<file path="src/rtl/otn_arq_pkg.sv">
// rtl/otn_arq_pkg.sv - FAS constants, receive-state and bank-state types shared by the OTN ARQ blocks
package otn_arq_pkg;

    localparam logic [7:0] FAS_F6 = 8'hF6;
    localparam logic [7:0] FAS_28 = 8'h28;
    localparam int FAS_LEN = 6;
    localparam logic [8*FAS_LEN-1:0] FAS_PATTERN =
        {FAS_F6, FAS_F6, FAS_F6, FAS_28, FAS_28, FAS_28};

    typedef enum logic [2:0] {
        RX_HUNT,
        RX_SEQ,
        RX_PAY,
        RX_CHK,
        RX_RESP
    } rx_state_t;

    typedef enum logic [1:0] {
        BANK_EMPTY,
        BANK_FILL,
        BANK_FULL
    } bank_state_t;

endpackage

</file>
<file path="src/rtl/rec_pingpong_buf.sv">
// rtl/rec_pingpong_buf.sv - two-bank payload buffer drained in fill order as a valid/ready byte stream
module rec_pingpong_buf
    import otn_arq_pkg::*;
#(
    parameter int DEPTH  = 16,
    parameter int ADDR_W = $clog2(DEPTH)
) (
    input  logic              clk,
    input  logic              rst,
    input  logic              wr_en,
    input  logic [ADDR_W-1:0] wr_addr,
    input  logic [7:0]        wr_data,
    input  logic              claim,
    input  logic              commit,
    input  logic              abort,
    output logic              wr_ok,
    output logic [7:0]        data,
    output logic              valid,
    input  logic              ready,
    output logic              last
);

    localparam logic [ADDR_W-1:0] LAST_ADDR = ADDR_W'(DEPTH - 1);

    logic [7:0]        mem [2][DEPTH];
    bank_state_t       bank_st [2];
    logic              wr_bank;
    logic              rd_bank;
    logic              out_bank;
    logic [ADDR_W-1:0] rd_addr;
    logic              free;
    logic              fetch;

    assign free  = valid && last && ready;
    // The output register doubles as the RAM read register, so a load happens whenever it empties.
    assign fetch = (!valid || ready) && (bank_st[rd_bank] == BANK_FULL);
    // A bank released by this cycle's final handshake is already usable by the writer.
    assign wr_ok = (bank_st[wr_bank] == BANK_EMPTY) || (free && (out_bank == wr_bank));

    always_ff @(posedge clk) begin
        if (wr_en) begin
            mem[wr_bank][wr_addr] <= wr_data;
        end
    end

    always_ff @(posedge clk) begin
        if (rst) begin
            bank_st[0] <= BANK_EMPTY;
            bank_st[1] <= BANK_EMPTY;
            wr_bank    <= 1'b0;
            rd_bank    <= 1'b0;
            out_bank   <= 1'b0;
            rd_addr    <= '0;
            data       <= '0;
            valid      <= 1'b0;
            last       <= 1'b0;
        end else begin
            if (free) begin
                bank_st[out_bank] <= BANK_EMPTY;
            end
            if (claim) begin
                bank_st[wr_bank] <= BANK_FILL;
            end
            if (commit) begin
                bank_st[wr_bank] <= BANK_FULL;
                wr_bank          <= !wr_bank;
            end else if (abort) begin
                bank_st[wr_bank] <= BANK_EMPTY;
            end
            if (fetch) begin
                data     <= mem[rd_bank][rd_addr];
                valid    <= 1'b1;
                last     <= (rd_addr == LAST_ADDR);
                out_bank <= rd_bank;
                if (rd_addr == LAST_ADDR) begin
                    rd_addr <= '0;
                    rd_bank <= !rd_bank;
                end else begin
                    rd_addr <= rd_addr + ADDR_W'(1);
                end
            end else if (ready) begin
                valid <= 1'b0;
                last  <= 1'b0;
            end
        end
    end

endmodule

</file>
<file path="src/rtl/rec_tran.sv">
// rtl/rec_tran.sv - OTN ARQ receive responder: FAS hunt, XOR parity check, ACK/NACK, ping-pong forward
// Define REC_TRAN_DUP_DROP_EN to ACK but discard a good frame repeating the last accepted seq.
module rec_tran
    import otn_arq_pkg::*;
#(
    parameter int PAYLOAD_BYTES = 16,
    parameter int ADDR_W        = $clog2(PAYLOAD_BYTES)
) (
    input  logic       i_clk,
    input  logic       i_rst,
    input  logic [7:0] i_otn_rx_data,
    input  logic       i_otn_rx_valid,
    input  logic       i_arq_en,
    output logic       o_otn_tx_ack,
    output logic       o_otn_tx_nack,
    output logic [7:0] o_frame_data,
    output logic       o_frame_data_valid,
    input  logic       i_frame_data_ready,
    output logic       o_frame_data_last,
    output logic       o_locked,
    output logic       o_drop
);

    localparam int SR_W = 8 * (FAS_LEN - 1);
    localparam logic [ADDR_W-1:0] LAST_CNT = ADDR_W'(PAYLOAD_BYTES - 1);

    rx_state_t         state;
    rx_state_t         state_nxt;
    logic [SR_W-1:0]   hunt_sr;
    logic [7:0]        par_acc;
    logic [ADDR_W-1:0] cnt;
    logic              ovf;
    logic              par_ok;
    logic              fas_hit;
    logic              good;
    logic              dup;
    logic              claim;
    logic              commit;
    logic              abort;
    logic              wr_en;
    logic              wr_ok;

    assign fas_hit = ({hunt_sr, i_otn_rx_data} == FAS_PATTERN);

    always_ff @(posedge i_clk) begin
        if (i_rst) begin
            state <= RX_HUNT;
        end else begin
            state <= state_nxt;
        end
    end

    always_comb begin
        state_nxt = state;
        case (state)
            RX_HUNT: if (i_otn_rx_valid && fas_hit) state_nxt = RX_SEQ;
            RX_SEQ:  if (i_otn_rx_valid) state_nxt = RX_PAY;
            RX_PAY:  if (i_otn_rx_valid && (cnt == LAST_CNT)) state_nxt = RX_CHK;
            RX_CHK:  if (i_otn_rx_valid) state_nxt = RX_RESP;
            default: state_nxt = RX_HUNT;
        endcase
    end

    // The hunt window is cleared on lock, so bytes seen while locked can never complete a match.
    always_ff @(posedge i_clk) begin
        if (i_rst) begin
            hunt_sr <= '0;
            par_acc <= '0;
            cnt     <= '0;
            ovf     <= 1'b0;
            par_ok  <= 1'b0;
        end else if (i_otn_rx_valid) begin
            case (state)
                RX_HUNT: hunt_sr <= fas_hit ? '0 : {hunt_sr[SR_W-9:0], i_otn_rx_data};
                RX_RESP: hunt_sr <= {hunt_sr[SR_W-9:0], i_otn_rx_data};
                RX_SEQ: begin
                    par_acc <= i_otn_rx_data;
                    cnt     <= '0;
                    ovf     <= !wr_ok;
                end
                RX_PAY: begin
                    par_acc <= par_acc ^ i_otn_rx_data;
                    cnt     <= cnt + ADDR_W'(1);
                end
                RX_CHK: par_ok <= (i_otn_rx_data == par_acc);
                default: ;
            endcase
        end
    end

`ifdef REC_TRAN_DUP_DROP_EN
    logic [7:0] seq;
    logic [7:0] last_seq;
    logic       last_seq_vld;

    always_ff @(posedge i_clk) begin
        if (i_rst) begin
            seq          <= '0;
            last_seq     <= '0;
            last_seq_vld <= 1'b0;
        end else begin
            if ((state == RX_SEQ) && i_otn_rx_valid) begin
                seq <= i_otn_rx_data;
            end
            if ((state == RX_RESP) && good) begin
                last_seq     <= seq;
                last_seq_vld <= 1'b1;
            end
        end
    end

    assign dup = last_seq_vld && (last_seq == seq);
`else
    assign dup = 1'b0;
`endif

    always_comb begin
        good          = par_ok && !ovf;
        o_locked      = (state == RX_SEQ) || (state == RX_PAY) || (state == RX_CHK);
        o_otn_tx_ack  = 1'b0;
        o_otn_tx_nack = 1'b0;
        o_drop        = 1'b0;
        claim         = 1'b0;
        commit        = 1'b0;
        abort         = 1'b0;
        wr_en         = 1'b0;
        case (state)
            RX_SEQ: claim = i_otn_rx_valid && wr_ok;
            RX_PAY: wr_en = i_otn_rx_valid && !ovf;
            RX_RESP: begin
                o_otn_tx_ack  = i_arq_en && good;
                o_otn_tx_nack = i_arq_en && !good;
                o_drop        = !good;
                commit        = good && !dup;
                // An overflowed frame never owned a bank, so it must not release one.
                abort         = !ovf && !(good && !dup);
            end
            default: ;
        endcase
    end

    rec_pingpong_buf #(
        .DEPTH  (PAYLOAD_BYTES),
        .ADDR_W (ADDR_W)
    ) u_buf (
        .clk     (i_clk),
        .rst     (i_rst),
        .wr_en   (wr_en),
        .wr_addr (cnt),
        .wr_data (i_otn_rx_data),
        .claim   (claim),
        .commit  (commit),
        .abort   (abort),
        .wr_ok   (wr_ok),
        .data    (o_frame_data),
        .valid   (o_frame_data_valid),
        .ready   (i_frame_data_ready),
        .last    (o_frame_data_last)
    );

endmodule

</file>
<file path="config.mk">
export PLATFORM = ihp-sg13g2
export DESIGN_NAME = rec_tran
export DESIGN_NICKNAME = d
export VERILOG_FILES = /design/src/rtl/otn_arq_pkg.sv /design/src/rtl/rec_pingpong_buf.sv /design/src/rtl/rec_tran.sv
export SDC_FILE = /design/constraint.sdc
export NUM_CORES = 1
export LEC_CHECK = 0
export BUFFER_PORTS_ARGS = -buffer_cell sg13g2_buf_4
export CORE_ASPECT_RATIO = 2
export CORE_UTILIZATION = 45
export DETAILED_ROUTE_END_ITERATION = 8
export MAX_ROUTING_LAYER = Metal4
export PLACE_DENSITY_LB_ADDON = 0.15
export SKIP_CTS_REPAIR_TIMING = 1
export SLEW_MARGIN = 20
export SYNTH_ARGS = -nofsm -noshare
export SYNTH_HDL_FRONTEND = slang
export SYNTH_HIERARCHICAL = 1
export SYNTH_SLANG_ARGS = --single-unit
</file>
<file path="constraint.sdc">
create_clock -name i_clk -period 1.7 [get_ports i_clk]
set_input_delay 0 -clock i_clk [delete_from_list [all_inputs] [get_ports i_clk]]
set_output_delay 0 -clock i_clk [all_outputs]
set_load 0.1 [all_outputs]
</file>
==> summary.md <==
| Metric | Value |
|---|---|
| RSZ-0062 raised after global routing | `false` |
| Final setup margin | `73.6 ps` |
| F_max | `615 MHz` |
| Initial antenna violation count | `0` |
| Most Crowded Layer GR | `Metal2` |
| Diodes inserted | `0` |
| Ys Warns | `4` |
| Power per Cell Area | `525 nW/um^2` |
| Detailed placer's ending HPWL | `42100 microns` |
| Clk_skew | `8.70 ps` |
| Clk buf depth | `3` |
| Chip Height | `395 microns` |
| Routed wl Metal3 | `19500 microns` |
| CTS tree | `built` |
| CTS Root Cell | `buf_16` |
| Num Clock Sinks | `336` |
| Largest net degree at the start of global routing | `9` |
| # nets final | `1730` |
| Leakage | `2.01 uW` |
| All-layer global routing usage | `0.120` |
| Port buffer count | `26` |
| Status | `completed` |
| Top Ports | `27` |
| CP Class | `reg -> reg` |
| GR Util Metal3 | `0.112` |
| Post-route insts no fill | `1721` |
| Final Wtd Congestion | `0.594` |
| Mapped Cells | `1258` |
| Clock-pin slew of the registers on the worst-case setup and hold paths | `30 ps` |
| Vias in the first global route | `10900` |
| CP max FO | `8` |
| Total negative slack | `0 ps` |
| Metal4 routed WL | `2050 microns` |
| Commonest non-fill, non-tap cells in the layout | `336 x tiehi, 335 x dfrbpq_1, 281 x mux2_1` |
| Max IR drop VDD | `18.8 mV` |
| Via count | `10400` |
| Area delta synth->final | `19.9%` |
| Synth top area share | `0.565` |
| Initial Util | `0.457` |
| DR WL/cell | `31.9 microns` |
| # Taps | `0` |
| Total power | `18300 uW` |
| Syn_area_per_cell | `23.2 sq um` |
| Worst relative slew slack | `0.865` |
| Vias per cell | `6.05` |
| Share of cells above drive strength 1 | `0.0906` |
| Arr. time, crit path | `1780 ps` |
| HP Class | `in -> reg` |
| # Max-Cap Violations | `0` |
| Top area cells in the synthesized netlist | `dfrbpq_1 56%, mux2_1 17%, mux4_1 7.8%` |
| Crit end category | `flop` |
| Clk Latency, worst-skew pair | `280 ps` |
| Fin. max-slew vios | `0` |
| Metal4 Usage GRT | `0.00654` |
| Wl on Metal2 | `33300 microns` |
| Post-Syn Area | `29100 sq um` |
| Final period utilization | `0.957` |
| Metal2 usage | `0.243` |
| First-pass GRT wire length | `82800 microns` |
| CTS Buf Count | `51` |
| Share of the yosys chip area belonging to registers | `0.565` |
| Type of origin of the critical path | `flop` |
| Req. time, crit path | `1850 ps` |
| Placed insts | `1657` |
| Fillers | `3323` |
| Antenna Violating Nets Remaining | `0` |
| Number of remaining DRC errors | `0` |
| Count of cell types in the netlist | `38` |
| CORE AREA | `63800 sq um` |
| Fin crit period | `1630 ps` |
| Commonest non-fill, non-tap cell in the layout | `tiehi` |
| Worst slack at placement | `-30.1 ps` |
| Hold Vio Cnt, Final | `0` |
| Pins over their fanout limit | `0` |
| Remaining Overflow, GRT | `0` |
| Setup violations, final | `0` |
| CTS H-tree lvls | `3` |
| Worst-Margin Slew | `339 ps` |
| Number of synthesized register bits | `336` |
| Die footprint | `84900 sq um` |
| DR pass1 iterations | `4` |
| Die Wd | `215 microns` |
| Largest area contributor in the netlist | `dfrbpq_1` |
| Initial DRC Count | `678` |
| Core Rows | `94` |
| WL final | `54900 microns` |
==> routing by layer <==
| layer | share of wire | up-vias |
|---|---|---|
| Metal1 | - | 5412 |
| Metal2 | 0.61 | 4785 |
| Metal3 | 0.36 | 220 |
| Metal4 | 0.037 | 0 |
| Metal5 | 0 | - |
==> cells in the mapped netlist, drive strengths merged <==
library cell	instances
a22oi	35
dfrbpq	336
or2	6
or4	1
nand4	10
or3	2
a21oi	59
nor4	15
o21ai	21
and3	1
nand2	117
nand3	21
nor3	13
buf	122
xor2	11
inv	17
and4	2
nor2b	18
and2	8
tiehi	2
a221oi	2
nor2	57
mux4	60
mux2	281
nand3b	4
nand2b	14
a21o	18
xnor2	5
==> cells by family (layout without fill, tap and decap cells) <==
kind of cell           count (synthesis)  after routing  share of synthesized area
other                                  2            336                   0.000498
XOR/XNOR                              16             16                    0.00797
buffers and inverters                139            268                     0.0404
multiplexers                         341            341                      0.253
AO/OA/AOI/OAI                        135            135                     0.0486
flip-flops                           336            336                      0.565
AND/OR/NAND/NOR                      289            289                     0.0844
==> registers in the layout, indices dropped and copies added, names as in the netlist, named ones only <==
| register | count |
|---|---|
| u_buf/mem | 256 |
| hunt_sr | 40 |
| par_acc | 8 |
| u_buf/data | 8 |
| cnt | 4 |
| u_buf/bank_st | 4 |
| u_buf/rd_addr | 4 |
| state | 3 |
| ovf | 1 |
| par_ok | 1 |
| u_buf/last | 1 |
| u_buf/out_bank | 1 |
| u_buf/rd_bank | 1 |
| u_buf/valid | 1 |
| u_buf/wr_bank | 1 |
==> cell type report <==
| cell class | instances | area (sq um) | share of cell area |
|---|---|---|---|
| Clock buffer | 57 | 2590 | 0.0740 |
| Inverter | 17 | 94.3 | 0.00270 |
| Multi-Input combinational cell | 781 | 11500 | 0.329 |
| Sequential cell | 336 | 16500 | 0.471 |
| Tie cell | 336 | 2440 | 0.0698 |
| Timing Repair Buffer | 194 | 1870 | 0.0534 |
==> where the power goes <==
part           switching [uW]  total [uW]  internal (uW)
Combinational             229         296           66.3
Clock                    2420        7290           4870
Sequential               11.6       10700          10700
==> worst max-delay path, stage by stage (launching register included) <==
cell	delay [ps]
dfrbpq_1	170
nor2_1	80
nand3_1	180
nor2_2	200
nand3_1	280
nor2_1	160
buf_2	220
mux2_1	200
==> final timing paths <==
kind                            startpoint                          to  slack, ps  depth (start not counted)
hold / removal            i_otn_rx_data[2]         par_ok$_SDFFE_PP0P_        120                          5
hold reg to reg   hunt_sr[32]$_SDFFE_PP0P_    hunt_sr[32]$_SDFFE_PP0P_        290                          2
setup reg to reg     state[2]$_SDFFE_PP0P_  u_buf/mem[0][21]$_DFFE_PP_         70                          7
setup / recovery     state[2]$_SDFFE_PP0P_  u_buf/mem[0][21]$_DFFE_PP_         70                          7
==> metrics by stage <==
| stage | cell area, sq um | hold slack (ps) | util |
|---|---|---|---|
| 2_1_floorplan | 31600 | 106 | - |
| 3_3_place_gp | 32200 | 147 | 0.505 |
| 3_5_place_dp | 32200 | 146 | 0.505 |
| 4_1_cts | 34800 | -185 | 0.546 |
| 5_1_grt | 34900 | 104 | 0.548 |
| 6_report | 34900 | 122 | 0.548 |
Note: power is estimated with default switching activity, not from simulation.
